Note: the PDK is modified. The flow below ran on IHP SG13G2 with a modified .lib file, in which the cells' delays, pin capacitances and power were randomly rescaled. The results are therefore not those of the original IHP SG13G2. The other PDK files (.lef, .gds, wire RC) are unchanged.

--- src/rtl/rej_eta_stream_pkg.sv ---
// Shared Dilithium constants and types used by the streaming secret-key sampler.
package rej_eta_stream_pkg;

  localparam int unsigned POLY_N        = 256;
  localparam int unsigned SHAKE256_RATE = 136;

  // Nibble rejection thresholds: accept iff t < threshold
  localparam int unsigned ETA2_REJ = 15;
  localparam int unsigned ETA4_REJ = 9;

  // t mod 5 == t - 5 * ((t * MOD5_MUL) >> MOD5_SHIFT), exact for 4-bit t
  localparam int unsigned MOD5_MUL   = 205;
  localparam int unsigned MOD5_SHIFT = 10;

  localparam int unsigned COEFF_BITS = 32;
  typedef logic signed [COEFF_BITS-1:0] coeff_t;

  typedef enum logic [1:0] {
    StIdle,
    StFetch,
    StHi,
    StDone
  } state_e;

endpackage

--- src/rtl/eta_nibble_map.sv ---
// Combinational map of one 4-bit nibble to an accept flag and a signed coefficient in [-ETA, ETA].
module eta_nibble_map
  import rej_eta_stream_pkg::*;
#(
  parameter int unsigned ETA     = 2,
  parameter int unsigned COEFF_W = 32
) (
  input  logic [3:0]                t,
  output logic                      accept,
  output logic signed [COEFF_W-1:0] coeff
);

  if (ETA == 2) begin : g_eta2
    logic [11:0] prod;
    logic [1:0]  quot;
    logic [3:0]  rem;

    always_comb begin
      prod   = 12'(t) * 12'(MOD5_MUL);
      quot   = 2'(prod >> MOD5_SHIFT);
      rem    = t - 4'(quot) * 4'd5;
      accept = t < 4'(ETA2_REJ);
      coeff  = COEFF_W'(5'sd2 - $signed({1'b0, rem}));
    end
  end else if (ETA == 4) begin : g_eta4
    always_comb begin
      accept = t < 4'(ETA4_REJ);
      coeff  = COEFF_W'(5'sd4 - $signed({1'b0, t}));
    end
  end else begin : g_bad_eta
    $error("eta_nibble_map: ETA must be 2 or 4");
  end

endmodule

--- src/rtl/rej_eta_stream.sv ---
// Streaming rejection sampler: consumes squeezed bytes, writes accepted eta-bounded coefficients.
module rej_eta_stream
  import rej_eta_stream_pkg::*;
#(
  parameter int unsigned ETA     = 2,
  parameter int unsigned N       = POLY_N,
  parameter int unsigned COEFF_W = COEFF_BITS
) (
  input  logic                      clock,
  input  logic                      reset,
  input  logic                      start,
  input  logic [7:0]                in_data,
  input  logic                      in_valid,
  output logic                      in_ready,
  output logic                      coeff_we,
  output logic [7:0]                coeff_addr,
  output logic signed [COEFF_W-1:0] coeff_data,
  output logic [15:0]               bytes_used,
  output logic                      busy,
  output logic                      done
);

  localparam logic [8:0] CtrFull = 9'(N);

  state_e                     state_q, state_d;
  logic [8:0]                 ctr_q, ctr_d;
  logic [3:0]                 hi_q, hi_d;
  logic [15:0]                bytes_q, bytes_d;
  logic                       we_q, we_d;
  logic [7:0]                 addr_q, addr_d;
  logic signed [COEFF_W-1:0]  data_q, data_d;

  logic                       hs;
  logic                       eval_en;
  logic                       take;
  logic [3:0]                 nib;
  logic                       accept;
  logic signed [COEFF_W-1:0]  coeff;

  eta_nibble_map #(
    .ETA     (ETA),
    .COEFF_W (COEFF_W)
  ) u_map (
    .t      (nib),
    .accept (accept),
    .coeff  (coeff)
  );

  always_comb begin
    state_d = state_q;
    ctr_d   = ctr_q;
    hi_d    = hi_q;
    bytes_d = bytes_q;
    we_d    = 1'b0;
    addr_d  = addr_q;
    data_d  = data_q;

    hs      = (state_q == StFetch) && in_valid;
    eval_en = hs || (state_q == StHi);
    nib     = (state_q == StHi) ? hi_q : in_data[3:0];
    take    = eval_en && accept;

    if (take) begin
      we_d   = 1'b1;
      addr_d = ctr_q[7:0];
      data_d = coeff;
      ctr_d  = ctr_q + 9'd1;
    end

    case (state_q)
      StIdle, StDone: begin
        if (start) begin
          state_d = StFetch;
          ctr_d   = '0;
          bytes_d = '0;
        end
      end
      StFetch: begin
        if (hs) begin
          hi_d = in_data[7:4];
          if (bytes_q != 16'hFFFF) begin
            bytes_d = bytes_q + 16'd1;
          end
          // A final low-nibble accept drops the high nibble entirely
          state_d = (ctr_d == CtrFull) ? StDone : StHi;
        end
      end
      StHi: begin
        state_d = (ctr_d == CtrFull) ? StDone : StFetch;
      end
      default: state_d = StIdle;
    endcase
  end

  always_ff @(posedge clock or posedge reset) begin
    if (reset) begin
      state_q <= StIdle;
      ctr_q   <= '0;
      hi_q    <= '0;
      bytes_q <= '0;
      we_q    <= 1'b0;
      addr_q  <= '0;
      data_q  <= '0;
    end else begin
      state_q <= state_d;
      ctr_q   <= ctr_d;
      hi_q    <= hi_d;
      bytes_q <= bytes_d;
      we_q    <= we_d;
      addr_q  <= addr_d;
      data_q  <= data_d;
    end
  end

  assign in_ready   = (state_q == StFetch);
  assign busy       = (state_q == StFetch) || (state_q == StHi);
  assign done       = (state_q == StDone);
  assign coeff_we   = we_q;
  assign coeff_addr = addr_q;
  assign coeff_data = data_q;
  assign bytes_used = bytes_q;

endmodule

--- config.mk ---
export PLATFORM = ihp-sg13g2
export DESIGN_NAME = rej_eta_stream
export DESIGN_NICKNAME = d
export VERILOG_FILES = /design/src/rtl/rej_eta_stream_pkg.sv /design/src/rtl/eta_nibble_map.sv /design/src/rtl/rej_eta_stream.sv
export SDC_FILE = /design/constraint.sdc
export NUM_CORES = 1
export LEC_CHECK = 0
export ABC_CLOCK_PERIOD_IN_PS = 4700
export BUFFER_PORTS_ARGS = -buffer_cell sg13g2_buf_2
export CORE_MARGIN = 18
export CORE_UTILIZATION = 50
export CTS_CLUSTER_DIAMETER = 30
export CTS_CLUSTER_SIZE = 4
export DETAILED_ROUTE_END_ITERATION = 8
export LIB_FILES = /design/modified/sg13g2_stdcell_typ_1p20V_25C.lib
export PLACE_DENSITY = 0.75
export SETUP_SLACK_MARGIN = 0.3
export SYNTH_ARGS = -nofsm -noshare
export SYNTH_HDL_FRONTEND = slang
export SYNTH_SLANG_ARGS = --single-unit
--- constraint.sdc ---
create_clock -name clock -period 4.7 [get_ports clock]
set_clock_uncertainty 0.15 [all_clocks]
set_input_delay 0.47 -clock clock [delete_from_list [all_inputs] [get_ports clock]]
set_output_delay 0.47 -clock clock [all_outputs]
set_load 0.02 [all_outputs]
--- ihp-sg13g2_excerpts/config.mk ---
# Excerpt of ihp-sg13g2/config.mk
# The design's config.mk overrides what is set with ?=.
export DONT_USE_CELLS += \
sg13g2_lgcp_1 \
sg13g2_sighold \
sg13g2_slgcp_1 \
sg13g2_dfrbp_2
export MIN_ROUTING_LAYER    ?= Metal2
export MAX_ROUTING_LAYER    ?= Metal5
--- ihp-sg13g2_excerpts/tech.lef ---
# Excerpt of ihp-sg13g2/lef/sg13g2_tech.lef
LAYER Metal1
  TYPE ROUTING ;
  DIRECTION HORIZONTAL ;
  PITCH 0.42 ;
  WIDTH 0.16 ;
END Metal1
LAYER Metal2
  TYPE ROUTING ;
  DIRECTION VERTICAL ;
  PITCH 0.48 ;
  WIDTH 0.20 ;
END Metal2
LAYER Metal3
  TYPE ROUTING ;
  DIRECTION HORIZONTAL ;
  PITCH 0.42 ;
  WIDTH 0.20 ;
END Metal3
LAYER Metal4
  TYPE ROUTING ;
  DIRECTION VERTICAL ;
  PITCH 0.48 ;
  WIDTH 0.20 ;
END Metal4
LAYER Metal5
  TYPE ROUTING ;
  DIRECTION HORIZONTAL ;
  PITCH 0.42 ;
  WIDTH 0.20 ;
END Metal5
# Excerpt of ihp-sg13g2/lef/sg13g2_stdcell.lef
SITE CoreSite
  CLASS CORE ;
  SIZE 0.48 BY 3.78 ;
END CoreSite
--- ihp-sg13g2_excerpts/setRC.tcl ---
# Excerpt of ihp-sg13g2/setRC.tcl
# Resistance in kohm and capacitance in pF, per um of wire. Final timing uses extracted values instead.
set_layer_rc -layer Metal2 -resistance 2.53519E-03 -capacitance 1.69121E-04
set_layer_rc -layer Metal3 -resistance 1.54329E-03 -capacitance 1.82832E-04
set_layer_rc -layer Metal4 -resistance 6.31424E-04 -capacitance 1.66454E-04
set_layer_rc -layer Metal5 -resistance 6.84051E-04 -capacitance 8.57431E-05
set_wire_rc -signal -resistance 2.07259E-03 -capacitance 1.73072E-04
set_wire_rc -clock -resistance 2.48603E-03 -capacitance 1.44812E-04
--- ihp-sg13g2_excerpts/modified/cells.lib ---
/* modified .lib (not the original values) */
/* Excerpt of the modified library that the flow read. It holds, for a selection of cell families,
   the type with the most instances after synthesis of the first run. It also covers part of the
   worst setup path after synthesis of the first run. Delay tables are given for some arcs of that
   path, cut to the rows and columns near its slews and loads. Where several tables fit an arc's
   edges, the slowest sets its delay; tables that set no delay on this path are left out. Further
   tables are examples, with their first few index points only. Other cells, attributes and tables
   are omitted. */
/* /design/modified/sg13g2_stdcell_typ_1p20V_25C.lib (modified) */
library (sg13g2_stdcell_typ_1p20V_25C) {
  delay_model : table_lookup;
  capacitive_load_unit (1,pf);
  leakage_power_unit : "1pW";
  time_unit : "1ns";
  voltage_unit : "1V";
  nom_voltage : 1.2;
  power_lut_template (POWER_7x7ds1) {
    variable_1 : input_transition_time;
    variable_2 : total_output_net_capacitance;
  }
  lu_table_template (TIMING_DELAY_7x7ds1) {
    variable_1 : input_net_transition;
    variable_2 : total_output_net_capacitance;
  }
  power_lut_template (passive_POWER_7x1ds1) {
    variable_1 : input_transition_time;
  }
  cell (sg13g2_a21oi_1) {
    area : 9.072;
    cell_leakage_power : 85.8578;
    pin (Y) {
      direction : "output";
      function : "!((A1*A2)+B1)";
      max_capacitance : 0.3;
      timing () {
        related_pin : "A1";
        timing_sense : negative_unate;
        timing_type : combinational;
        cell_rise (TIMING_DELAY_7x7ds1) {
          index_1 ("0.0186, 0.0966");
          index_2 ("0.001, 0.0234");
          values ( \
            "0.050663, 0.192999", \
            "0.0784596, 0.228055" \
          );
        }
      }
    }
    pin (A1) {
      direction : "input";
      capacitance : 0.00304406;
    }
    pin (A2) {
      direction : "input";
      capacitance : 0.00307998;
    }
    pin (B1) {
      direction : "input";
      capacitance : 0.00290707;
    }
  }
  cell (sg13g2_and2_1) {
    area : 9.072;
    cell_leakage_power : 75.6855;
    pin (X) {
      direction : "output";
      function : "(A*B)";
      max_capacitance : 0.3;
      timing () {
        related_pin : "A";
        timing_sense : positive_unate;
        timing_type : combinational;
        cell_rise (TIMING_DELAY_7x7ds1) {
          index_1 ("0.0186, 0.0966, 0.174");
          index_2 ("0.001, 0.0234, 0.039");
          values ( \
            "0.0749162, 0.152643, 0.202027", \
            "0.111291, 0.190117, 0.239415", \
            "0.13516, 0.21492, 0.264474" \
          );
        }
      }
    }
    pin (A) {
      direction : "input";
      capacitance : 0.00302565;
    }
    pin (B) {
      direction : "input";
      capacitance : 0.00301798;
    }
  }
  cell (sg13g2_buf_1) {
    area : 7.2576;
    cell_leakage_power : 58.468;
    pin (X) {
      direction : "output";
      function : "A";
      max_capacitance : 0.3;
    }
    pin (A) {
      direction : "input";
      capacitance : 0.00230866;
    }
  }
  cell (sg13g2_buf_4) {
    area : 14.5152;
    pin (X) {
      direction : "output";
      function : "A";
      max_capacitance : 1.2;
      timing () {
        related_pin : "A";
        timing_sense : positive_unate;
        timing_type : combinational;
        cell_fall (TIMING_DELAY_7x7ds1) {
          index_1 ("0.0186, 0.0966, 0.174");
          index_2 ("0.001, 0.0936, 0.156");
          values ( \
            "0.0686891, 0.139311, 0.178265", \
            "0.10983, 0.181561, 0.220688", \
            "0.136978, 0.211003, 0.250095" \
          );
        }
      }
    }
    pin (A) {
      direction : "input";
      capacitance : 0.00377619;
    }
  }
  cell (sg13g2_dfrbpq_1) {
    area : 48.9888;
    cell_leakage_power : 530.937;
    pin (Q) {
      direction : "output";
      function : "IQ";
      max_capacitance : 0.3;
      timing () {
        related_pin : "CLK";
        timing_sense : non_unate;
        timing_type : rising_edge;
        cell_rise (TIMING_DELAY_7x7ds1) {
          index_1 ("0.0186, 0.0966");
          index_2 ("0.001, 0.0234, 0.039");
          values ( \
            "0.156312, 0.221556, 0.264872", \
            "0.193883, 0.259702, 0.303134" \
          );
        }
      }
    }
    pin (CLK) {
      direction : "input";
      capacitance : 0.00365598;
      internal_power () {
        rise_power (passive_POWER_7x1ds1) {
          index_1 ("0.0186, 0.0966");
          values ( \
            "0.0123724, 0.0119398" \
          );
        }
      }
    }
    pin (D) {
      direction : "input";
      capacitance : 0.0018739;
    }
    pin (RESET_B) {
      direction : "input";
      capacitance : 0.00671439;
    }
    ff (IQ,IQN) {
      clear : "RESET_B'";
      clocked_on : "CLK";
      next_state : "D";
    }
  }
  cell (sg13g2_inv_1) {
    area : 5.4432;
    cell_leakage_power : 54.8128;
    pin (Y) {
      direction : "output";
      function : "!(A)";
      max_capacitance : 0.3;
      timing () {
        related_pin : "A";
        timing_sense : negative_unate;
        timing_type : combinational;
        cell_rise (TIMING_DELAY_7x7ds1) {
          index_1 ("0.0186, 0.0966");
          index_2 ("0.001, 0.0234");
          values ( \
            "0.0232381, 0.0959335", \
            "0.0450117, 0.143938" \
          );
        }
      }
    }
    pin (A) {
      direction : "input";
      capacitance : 0.00384238;
    }
  }
  cell (sg13g2_mux2_1) {
    area : 18.144;
    cell_leakage_power : 226.632;
    pin (X) {
      direction : "output";
      function : "(!S*A0)+(S*A1)";
      max_capacitance : 0.3;
      timing () {
        related_pin : "A0";
        timing_sense : positive_unate;
        timing_type : combinational;
        cell_rise (TIMING_DELAY_7x7ds1) {
          index_1 ("0.0186, 0.0966, 0.174");
          index_2 ("0.001, 0.0234");
          values ( \
            "0.0723191, 0.136964", \
            "0.104828, 0.169777", \
            "0.12695, 0.192716" \
          );
        }
      }
      internal_power () {
        related_pin : "S";
        rise_power (POWER_7x7ds1) {
          index_1 ("0.0186, 0.0966");
          index_2 ("0.001, 0.0234");
          values ( \
            "0.00780602, 0.00813334", \
            "0.00772747, 0.00803819" \
          );
        }
      }
    }
    pin (A0) {
      direction : "input";
      capacitance : 0.00333666;
    }
    pin (A1) {
      direction : "input";
      capacitance : 0.00346153;
    }
    pin (S) {
      direction : "input";
      capacitance : 0.00606037;
    }
  }
  cell (sg13g2_nand3_1) {
    area : 9.072;
    cell_leakage_power : 47.9516;
    pin (Y) {
      direction : "output";
      function : "!(A*B*C)";
      max_capacitance : 0.3;
    }
    pin (A) {
      direction : "input";
      capacitance : 0.00336933;
    }
    pin (B) {
      direction : "input";
      capacitance : 0.0035211;
    }
    pin (C) {
      direction : "input";
      capacitance : 0.00348563;
    }
  }
  cell (sg13g2_nand3b_1) {
    area : 12.7008;
    pin (Y) {
      direction : "output";
      function : "!(!A_N*B*C)";
      max_capacitance : 0.3;
      timing () {
        related_pin : "C";
        timing_sense : negative_unate;
        timing_type : combinational;
        cell_fall (TIMING_DELAY_7x7ds1) {
          index_1 ("0.0186, 0.0966");
          index_2 ("0.001, 0.0234, 0.039");
          values ( \
            "0.0909544, 0.29643, 0.437184", \
            "0.128685, 0.342696, 0.484206" \
          );
        }
      }
    }
    pin (A_N) {
      direction : "input";
      capacitance : 0.0026004;
    }
    pin (B) {
      direction : "input";
      capacitance : 0.00347852;
    }
    pin (C) {
      direction : "input";
      capacitance : 0.00349811;
    }
  }
  cell (sg13g2_nor2_1) {
    area : 7.2576;
    cell_leakage_power : 77.1189;
    pin (Y) {
      direction : "output";
      function : "!(A+B)";
      max_capacitance : 0.3;
      timing () {
        related_pin : "B";
        timing_sense : negative_unate;
        timing_type : combinational;
        cell_rise (TIMING_DELAY_7x7ds1) {
          index_1 ("0.0186, 0.0966");
          index_2 ("0.001, 0.0234");
          values ( \
            "0.0354437, 0.167884", \
            "0.0583183, 0.203188" \
          );
        }
      }
    }
    pin (A) {
      direction : "input";
      capacitance : 0.00328393;
    }
    pin (B) {
      direction : "input";
      capacitance : 0.00315258;
    }
  }
  cell (sg13g2_o21ai_1) {
    area : 9.072;
    cell_leakage_power : 94.98;
    pin (Y) {
      direction : "output";
      function : "!((A1+A2)*B1)";
      max_capacitance : 0.3;
      timing () {
        related_pin : "A1";
        timing_sense : negative_unate;
        timing_type : combinational;
        cell_rise (TIMING_DELAY_7x7ds1) {
          index_1 ("0.0186, 0.0966");
          index_2 ("0.0234, 0.039");
          values ( \
            "0.344386, 0.509715", \
            "0.394289, 0.560055" \
          );
        }
      }
      internal_power () {
        related_pin : "B1";
        rise_power (POWER_7x7ds1) {
          index_1 ("0.0186, 0.0966");
          index_2 ("0.001, 0.0234, 0.039");
          values ( \
            "0.00167436, 0.0021821, 0.00217457", \
            "0.00152273, 0.00194875, 0.00198728" \
          );
        }
      }
    }
    pin (A1) {
      direction : "input";
      capacitance : 0.00455159;
    }
    pin (A2) {
      direction : "input";
      capacitance : 0.00450981;
    }
    pin (B1) {
      direction : "input";
      capacitance : 0.004333;
    }
  }
  cell (sg13g2_or2_1) {
    area : 9.072;
    cell_leakage_power : 119.491;
    pin (X) {
      direction : "output";
      function : "(A+B)";
      max_capacitance : 0.3;
      timing () {
        related_pin : "A";
        timing_sense : positive_unate;
        timing_type : combinational;
        cell_rise (TIMING_DELAY_7x7ds1) {
          index_1 ("0.0186, 0.0966, 0.174");
          index_2 ("0.001, 0.0234, 0.039");
          values ( \
            "0.062567, 0.135799, 0.184009", \
            "0.103819, 0.177631, 0.225901", \
            "0.130422, 0.205199, 0.253423" \
          );
        }
      }
    }
    pin (A) {
      direction : "input";
      capacitance : 0.00318469;
    }
    pin (B) {
      direction : "input";
      capacitance : 0.00296328;
    }
  }
  cell (sg13g2_xor2_1) {
    area : 14.5152;
    cell_leakage_power : 149.702;
    pin (X) {
      direction : "output";
      function : "(A^B)";
      max_capacitance : 0.3;
      timing () {
        related_pin : "B";
        timing_sense : positive_unate;
        timing_type : combinational;
        when : "!A";
        cell_fall (TIMING_DELAY_7x7ds1) {
          index_1 ("0.174, 0.3294");
          index_2 ("0.001, 0.0234");
          values ( \
            "0.152114, 0.224988", \
            "0.186466, 0.262898" \
          );
        }
      }
    }
    pin (A) {
      direction : "input";
      capacitance : 0.00798593;
    }
    pin (B) {
      direction : "input";
      capacitance : 0.0071385;
    }
  }
}
Results with the modified .lib:
The excerpt's cells in the synthesized netlist of the first run.
Instances and area: dfrbpq_1 (number 43, total area 2106.5 µm²); buf_1 (number 35, total area 254.0 µm²); o21ai_1 (number 29, total area 263.1 µm²); nor2_1 (number 21, total area 152.4 µm²); mux2_1 (number 20, total area 362.9 µm²); nand3_1 (number 15, total area 136.1 µm²); a21oi_1 (number 14, total area 127.0 µm²); inv_1 (number 11, total area 59.9 µm²); and2_1 (number 10, total area 90.7 µm²); nand3b_1 (number 6, total area 76.2 µm²); xor2_1 (number 5, total area 72.6 µm²); buf_4 (number 2, total area 29.0 µm²); or2_1 (number 1, total area 9.1 µm²); other types (15) (number 61, total area 658.4 µm²); all cells (number 273, total area 4397.9 µm²).

Worst setup path after synthesis of the first run, arc by arc. Ideal clock, no wire load.

Path kind: input to register. Input arrival: 0.4700 ns.

Arc by arc: nand3b_1 (pins C -> Y, edge in and out rise -> fall, input transition 0.0000 ns, fanout 1, load capacitance 0.0036 pF, arc delay 0.1057 ns, arrival at the output 0.5757 ns); buf_4 (pins A -> X, edge in and out fall -> fall, input transition 0.0888 ns, fanout 10, load capacitance 0.0442 pF, arc delay 0.1391 ns, arrival at the output 0.7148 ns); o21ai_1 (pins A1 -> Y, edge in and out fall -> rise, input transition 0.0544 ns, fanout 9, load capacitance 0.0362 pF, arc delay 0.5029 ns, arrival at the output 1.2178 ns); nand4_1 (pins C -> Y, edge in and out rise -> fall, input transition 0.5906 ns, fanout 1, load capacitance 0.0070 pF, arc delay 0.3711 ns, arrival at the output 1.5889 ns); xor2_1 (pins B -> X, edge in and out fall -> fall, input transition 0.2590 ns, fanout 1, load capacitance 0.0031 pF, arc delay 0.1778 ns, arrival at the output 1.7668 ns); nor2_1 (pins B -> Y, edge in and out fall -> rise, input transition 0.0903 ns, fanout 1, load capacitance 0.0019 pF, arc delay 0.0620 ns, arrival at the output 1.8288 ns).

Data arrival time: 1.8288 ns. Required time: 4.4249 ns. Slack: 2.5961 ns.

Results with the modified .lib:
==> out/metrics.csv, run 1 <==
metric,value,unit
status,finished clean,
root buffer cell,buf_4,
n_diodes,0,
Detailed Routing Iterations Pass 1,4,
Worst EP required,4660,ps
Post-layout nets,347,
reg2reg path depth,8,
Global Route Usage Sum,7.281,%
hold-fix buffer count after cts,0,
total gr overflow,0,
Critical Path Start Type,flip-flop,
"Min Clock Period, post-route",2535,ps
CP cell instances,inv_1 -> nand2_1 -> inv_1 -> nand3_1 -> o21ai_1 -> buf_1 -> o21ai_1 -> o21ai_1,
global-route wire length before repair,13.89,mm
Hold Crit Class,reg -> reg,
achievable frequency,394.5,MHz
Yosys Warn Count,1,
CTS tree,done,
WHS Path Cells,2,
Die ar.,16850,um^2
Setup crit end kind,flip-flop,
Rows,24,
sequential element share of the synthesized area,47.90,%
H-tree levels,3,
CP max FO,8,
Setup Total Neg Slack,0,ps
Worst-Margin Slew,599.1,ps
Area Growth Syn to Fin,14.19,%
crit share post-route,53.93,%
vias per inst,5.991,
Post-DP HPWL,6.736,mm
Mapped Avg Cell Area,16.11,um^2
Fin. Hold Viols,0,
syn_nets,285,
maximum root-to-sink buffer count,2,
Unique masters post-synth,28,
width of the die,129.8,um
clk sinks,43,
share of cells above drive strength 1,23.96,%
Hold Slack,155.8,ps
reg2reg end,bytes_used[2],
hold endpoint,coeff_data[1],
final wirelength,8.602,mm
num tapcells,0,
largest net degree at the start of global routing,9,
# port buffers,71,
leakage,222.7,nW
crit path kind,reg -> reg,
Worst-path clk slew,60,ps
Filler Cell Count,463,
die height,129.8,um
initial antenna violation count,0,
pins over their fanout limit,0,
Post-route DRC,0,
worst skew pair latency,270,ps
Mapped Cells,273,
Critical Path AT,2500,ps
CP max stage delay,550,ps
area of the mapped netlist,4398,um^2
Worst path slowest cell,o21ai_1,
Final Power,0.001414,W
post-route ant nets,0,
Worst VDD drop,0.002331,V
total core area,8448,um^2
IO Pins,72,
vias in the first global route,2033,
DRT iter0 DRCs,110,
Final GP Congestion,0.4925,
cts bufs inserted,9,
RSZ-0062 raised after global routing,no,
FF-to-FF setup slack,2170,ps
pwr dens,281.5,nW/um^2
min-delay src,coeff_data[1],
post-cts repair resize count,0,
Setup-failing EPs final,0,
Crit path top cell by count,o21ai_1,
Starting Density,52.06,%
Synth Register Bits,43,
Post-CTS Setup Bufs,0,
Max-cap violations,0,
post-layout util,59.45,%
"Slew Viols, Final",0,
slew margin rel.,76.11,%
Routed WL per cell,25.45,um
Worst R2R Start,state_q[1],
routed via count,2025,
## layout make-up
cell class	instances	area, um^2	area share, %
Clock buffer	9	130.6	2.601
Multi-Input combinational cell	180	1916	38.15
Timing Repair Buffer	90	782.0	15.57
Inverter	11	59.88	1.192
Sequential cell	43	2107	41.94
Clock inverter	5	27.22	0.5419
## worst max-delay path: cells and delay by family (launching register included)
kind | cells | cell delay, ps
AO/OA/AOI/OAI | 3 | 830
flip-flops | 1 | 230
buffers and inverters | 3 | 670
AND/OR/NAND/NOR | 2 | 510
## through the flow
step | cell area (um^2) | setup slack [ps] | instances
CTS | 5022 | 2211 | 338
detailed placement | 4864 | 2200 | 324
floorplan | 4398 | 2596 | 273
finish | 5022 | 2165 | 338
global placement | 4864 | 2356 | 324
global route | 5022 | 1926 | 338
## worst max-delay path by stage
stage	slack [ps]	to	startpoint
6_report	2170	bytes_used[2]	state_q[1]
5_1_grt	1930	bytes_used[2]	state_q[1]
2_1_floorplan	2600	ctr_q[3]	in_valid
3_3_place_gp	2360	bytes_used[1]	state_q[1]
4_1_cts	2210	bytes_used[1]	state_q[1]
3_5_place_dp	2200	bytes_used[1]	state_q[1]
## synth_stat cells
| cell type | number | area (um^2) |
|---|---|---|
| a22oi_1 | 5 | 54.24 |
| nor4_1 | 1 | 10.89 |
| nor3_1 | 2 | 18.14 |
| nand3_1 | 15 | 136.1 |
| a21o_1 | 5 | 63.50 |
| dfrbpq_1 | 43 | 2107 |
| o21ai_1 | 29 | 263.1 |
| buf_4 | 2 | 29.03 |
| nand4_1 | 7 | 76.20 |
| a21oi_1 | 14 | 127.0 |
| nand2_2 | 1 | 10.89 |
| buf_1 | 35 | 254.0 |
| nand2_1 | 13 | 94.35 |
| inv_1 | 11 | 59.88 |
| and3_1 | 6 | 76.20 |
| nand3b_1 | 6 | 76.20 |
| xnor2_1 | 1 | 14.52 |
| buf_2 | 1 | 9.072 |
| and4_1 | 6 | 87.09 |
| mux2_1 | 20 | 362.9 |
| nor2_1 | 21 | 152.4 |
| nand2b_1 | 6 | 54.43 |
| nor2b_1 | 4 | 36.29 |
| a221oi_1 | 2 | 29.03 |
| or2_1 | 1 | 9.072 |
| and2_1 | 10 | 90.72 |
| buf_8 | 1 | 23.59 |
| xor2_1 | 5 | 72.58 |
## layer usage
| layer | GRT usage (%) | wire length, um | vias up |
|---|---|---|---|
| Metal5 | 0 | 0 | - |
| Metal4 | 0 | 48 | 0 |
| Metal2 | 20.61 | 5275 | 918 |
| Metal3 | 9.930 | 3278 | 19 |
| Metal1 | - | - | 1088 |
## registers in the layout, summed over array words and instances (netlist names)
signal and flops:
bytes_used 16, ctr_q 9, coeff_addr 8, hi_q 4
coeff_data 3, state_q 2, coeff_we 1
## report_power, final
part	switching, W	internal (W)	total (W)
Clock	0.0000972	0.0000656	0.000163
Sequential	0.0000568	0.000672	0.000729
Combinational	0.000324	0.000198	0.000522
## logic make-up (layout without fill, tap and decap cells)
| kind of cell | count (synthesis) | after routing | share of synthesized area (%) |
|---|---|---|---|
| AO/OA/AOI/OAI | 55 | 55 | 12.21 |
| XOR/XNOR | 6 | 6 | 1.980 |
| buffers and inverters | 50 | 115 | 8.540 |
| flip-flops | 43 | 43 | 47.90 |
| multiplexers | 20 | 20 | 8.251 |
| AND/OR/NAND/NOR | 99 | 99 | 21.12 |
## placed cells by master, fill, tap and decap left out, drive strengths merged
cell    count
a21o        5
a21oi      14
a221oi      2
a22oi       5
and2       10
and3        6
and4        6
buf        99
dfrbpq     43
inv        16
mux2       20
nand2      14
nand2b      6
nand3      15
nand3b      6
nand4       7
nor2       21
nor2b       4
nor3        2
nor4        1
o21ai      29
or2         1
xnor2       1
xor2        5
(Power assumes the default switching activity.)
==> run 2: changes to the inputs <==
Settings changed: ABC_CLOCK_PERIOD_IN_PS 4700 to 2510.
Clock period 4.7 ns to 2.51 ns, I/O delays scaled along.
Results with the modified .lib:
==> out/metrics.csv, run 2 (synthesized netlist as in run 1, its figures left out) <==
metric,value,unit
WHS Path Cells,2,
# port buffers,71,
CP cell instances,nand3b_1 -> o21ai_1 -> buf_1 -> nand4_1 -> xor2_1 -> nor2_1,
Metal2 Use GR,20.39,%
most frequent cells in the layout,"buf_2, dfrbpq_1, o21ai_1",
root buffer cell,buf_4,
leakage,223.7,nW
maximum root-to-sink buffer count,2,
Routed WL per cell,24.31,um
register area,2107,um^2
CP max stage delay,320,ps
Hold Crit Class,in -> reg,
crit path kind,reg -> reg,
Worst R2R Start,state_q[0],
Post-route DRC,0,
IO Pins,72,
Detailed Routing Iterations Pass 1,4,
GR peak layer,Metal2,
crit share post-route,79.33,%
Starting Density,52.06,%
total core area,8448,um^2
Setup crit end kind,flip-flop,
CP max FO,8,
die height,129.8,um
Final GP Congestion,0.4823,
Setup-failing EPs final,0,
cts bufs inserted,9,
min-delay src,in_data[6],
Post-DP HPWL,6.594,mm
vias in the first global route,2043,
largest net degree at the start of global routing,9,
RSZ-0062 raised after global routing,no,
Metal4 GRT Util,0,%
H-tree levels,3,
Setup Total Neg Slack,0,ps
worst skew pair latency,260,ps
GRT Metal3 Usage,9.312,%
DRT iter0 DRCs,148,
total gr overflow,0,
n_diodes,0,
hold-fix buffer count after cts,0,
pins over their fanout limit,0,
CTS tree,done,
Filler Cell Count,450,
vias per inst,5.775,
post-route ant nets,0,
achievable frequency,502.2,MHz
Rows,24,
pwr dens,523.5,nW/um^2
Worst EP required,2490,ps
Worst-path clk slew,50,ps
Global Route Usage Sum,7.056,%
reg2reg end,ctr_q[6],
reg2reg path depth,6,
Worst path slowest cell,o21ai_1,
Largest register FFs,16,
FF-to-FF setup slack,520,ps
Max-cap violations,0,
clk sinks,43,
routed via count,1975,
Area Growth Syn to Fin,14.89,%
initial antenna violation count,0,
num tapcells,0,
Worst-Margin Slew,430.4,ps
Critical Path AT,1980,ps
share of cells above drive strength 1,23.98,%
global-route wire length before repair,13.44,mm
status,finished clean,
hold endpoint,hi_q[2],
Worst VDD drop,0.004140,V
slew margin rel.,82.84,%
post-layout util,59.82,%
area of the multi-input gates,1916,um^2
Die ar.,16850,um^2
final wirelength,8.315,mm
"most common cell after layout, fill and taps aside",buf_2,
Critical Path Start Type,flip-flop,
Fin. Hold Viols,0,
width of the die,129.8,um
"Slew Viols, Final",0,
Post-layout nets,351,
"Min Clock Period, post-route",1991,ps
==> run 2: cell types whose count changed in the layout (fill, tap and decap cells not counted), sizes merged <==
| cell | before | now |
|---|---|---|
| buf | 99 | 103 |
==> run 2: power breakdown <==
| part | internal (W) | switching [W] |
|---|---|---|
| registers | 0.00126 | 0.000104 |
| clock network | 0.000123 | 0.000173 |
| logic | 0.000378 | 0.000609 |
| total | 0.00176 | 0.000886 |
==> run 2: what timing repair did <==
| item | 4_1_cts | 5_1_grt |
|---|---|---|
| setup buffers | 0 | 1 |
| resized for setup | 0 | 0 |
| endpoints found under the setup margin | 0 | 4 |
==> run 2: how the worst max path moves through the flow <==
stage | from | cells past startpoint | to | slack (ps)
floorplan | state_q[0] | 7 | ctr_q[3] | 610
global placement | in_valid | 7 | ctr_q[6] | 570
detailed placement | in_valid | 7 | ctr_q[6] | 530
CTS | bytes_used[0] | 6 | bytes_used[2] | 510
global route | state_q[0] | 6 | ctr_q[3] | 330
finish | state_q[0] | 6 | ctr_q[6] | 520
==> run 2: stage by stage <==
step                      std cells  setup slack (ps)  total power (W)  instance area [um^2]  hold WS, ps
after floorplan                 273             606.5         0.002103                  4398        167.9
after global placement          327             573.7         0.002344                  4888        139.7
after detailed placement        327             532.7         0.002366                  4888        144.8
after CTS                       341             507.1         0.002662                  5046        20.17
after global routing            342             325.7         0.002790                  5053        7.769
final                           342             518.9         0.002645                  5053        33.86
==> run 2: layout make-up <==
type / instances / area share, %
timing repair buffer: 94 / 16.09
clock inverter: 5 / 0.5386
inverter: 11 / 1.185
clock buffer: 9 / 2.585
multi-input combinational: 180 / 37.92
sequential: 43 / 41.69
==> run 2: worst max-delay path: cells and delay by family (launching register included) <==
kind | cells | cell delay (ps)
simple gates | 3 | 680
xor+xnor | 1 | 190
buf+inv | 1 | 250
compound gates | 1 | 320
flops | 1 | 280
==> run 2: metal layers <==
metal,wire length [um],vias up,share of wire (%)
Metal1,-,1097,-
Metal2,5093,850,61
Metal3,3103,26,37
Metal4,109,2,1.3
Metal5,9,-,0.11
==> run 3: changes to the inputs <==
Settings changed: ABC_CLOCK_PERIOD_IN_PS 2510 to 2090.
Clock period 2.51 ns to 2.09 ns, I/O delays scaled along.
Results with the modified .lib:
==> out/metrics.csv, run 3 (synthesized netlist as in run 1, its figures left out) <==
metric,value,unit
vias in the first global route,2159,
Worst EP required,2060,ps
IO Pins,72,
post-layout util,62.89,%
total gr overflow,0,
most frequent cells in the layout,"buf_2, dfrbpq_1, o21ai_1, buf_1, nor2_1",
pwr dens,617.9,nW/um^2
"most common cell after layout, fill and taps aside",buf_2,
largest net degree at the start of global routing,9,
worst skew pair latency,260,ps
final wirelength,8.772,mm
leakage,206.1,nW
Final GP Congestion,0.4879,
"Min Clock Period, post-route",1660,ps
Largest register FFs,16,
Max-cap violations,0,
# port buffers,71,
post-route ant nets,0,
FF-to-FF setup slack,430,ps
achievable frequency,602.4,MHz
register area,2123,um^2
num tapcells,0,
Area Growth Syn to Fin,20.79,%
DRT iter0 DRCs,132,
Filler Cell Count,452,
root buffer cell,buf_4,
Die ar.,16850,um^2
pins over their fanout limit,0,
WHS Path Cells,3,
vias per inst,5.805,
cts bufs inserted,9,
crit path kind,reg -> reg,
hold endpoint,state_q[0],
Routed WL per cell,24.10,um
H-tree levels,3,
Critical Path AT,1630,ps
reg2reg end,coeff_data[3],
Setup crit end kind,flip-flop,
width of the die,129.8,um
initial antenna violation count,0,
crit share post-route,79.42,%
maximum root-to-sink buffer count,2,
Starting Density,52.06,%
Setup-failing EPs final,0,
slew margin rel.,87.55,%
min-delay src,start,
"Slew Viols, Final",0,
clk sinks,43,
Post-layout nets,373,
CTS tree,done,
area of the multi-input gates,1932,um^2
Fin. Hold Viols,0,
Worst-Margin Slew,312.2,ps
status,finished clean,
Hold Crit Class,in -> reg,
DP Cell Count,329,
die height,129.8,um
Detailed Routing Iterations Pass 1,4,
Worst R2R Start,state_q[0],
RSZ-0062 raised after global routing,yes,
routed via count,2113,
Setup Total Neg Slack,0,ps
reg2reg path depth,7,
fin cells,364,
Post-route DRC,0,
Worst-path clk slew,60,ps
Rows,24,
total core area,8448,um^2
Critical Path Start Type,flip-flop,
Global Route Usage Sum,7.287,%
global-route wire length before repair,13.92,mm
CP max FO,7,
share of cells above drive strength 1,30.22,%
n_diodes,0,
Post-DP HPWL,6.674,mm
Worst VDD drop,0.005616,V
run 3: cell types whose count changed in the layout (fill, tap and decap cells not counted), sizes merged:
| cell | delta |
|---|---|
| buf | +18 |
| dlygate4sd3 | +4 |
run 3: per-layer routing:
layer | vias up | wire, um | GRT usage, %
Metal1 | 1137 | - | -
Metal2 | 947 | 5135 | 20.53
Metal3 | 29 | 3472 | 10.01
Metal4 | 0 | 164 | 0
Metal5 | - | 0 | 0
run 3: metrics by stage:
stage                     power, W  hold WS (ps)  worst slack, ps  area, um^2
after floorplan           0.002540         167.9            217.6        4411
after global placement    0.002825         145.4            267.3        4912
after detailed placement  0.002853         149.3            131.7        4912
after CTS                 0.003250         46.00            295.4        5193
after global routing      0.003460         61.38            262.8        5313
final                     0.003283         63.07            430.1        5313
run 3: timing repair:
item | 4_1_cts | 5_1_grt
setup buffers | 5 | 12
endpoints found under the hold margin | 4 | 0
hold buffers | 4 | 0
setup endpoints to repair | 29 | 35
pin swaps | 6 | 11
resized for setup | 6 | 16
run 3: layout make-up:
type	instances	share of cell area [%]
clock buffer	9	2.459
clock inverter	5	0.5123
inverter	11	1.230
multi-input combinational	180	36.37
sequential	43	39.96
timing repair buffer	116	19.47
run 3: power breakdown:
part	internal [W]	switching (W)
clock	0.000147	0.000216
sequential	0.00152	0.000126
combinational	0.000510	0.000760
run 3: critical path: stages, from the launching register on:
cell	delay (ps)
dfrbpq_2	230
nand2b_1	170
buf_2	180
buf_1	170
mux2_1	190
o21ai_1	210
a22oi_1	140
o21ai_1	80
run 3: how the worst max path moves through the flow:
stage | slack, ps | endpoint | start | cells after the start
2_1_floorplan | 220 | ctr_q[3] | state_q[0] | 7
3_3_place_gp | 270 | coeff_addr[1] | state_q[0] | 6
3_5_place_dp | 130 | coeff_addr[1] | state_q[0] | 6
4_1_cts | 300 | bytes_used[2] | state_q[1] | 8
5_1_grt | 260 | ctr_q[7] | state_q[1] | 8
6_report | 430 | coeff_data[3] | state_q[0] | 7
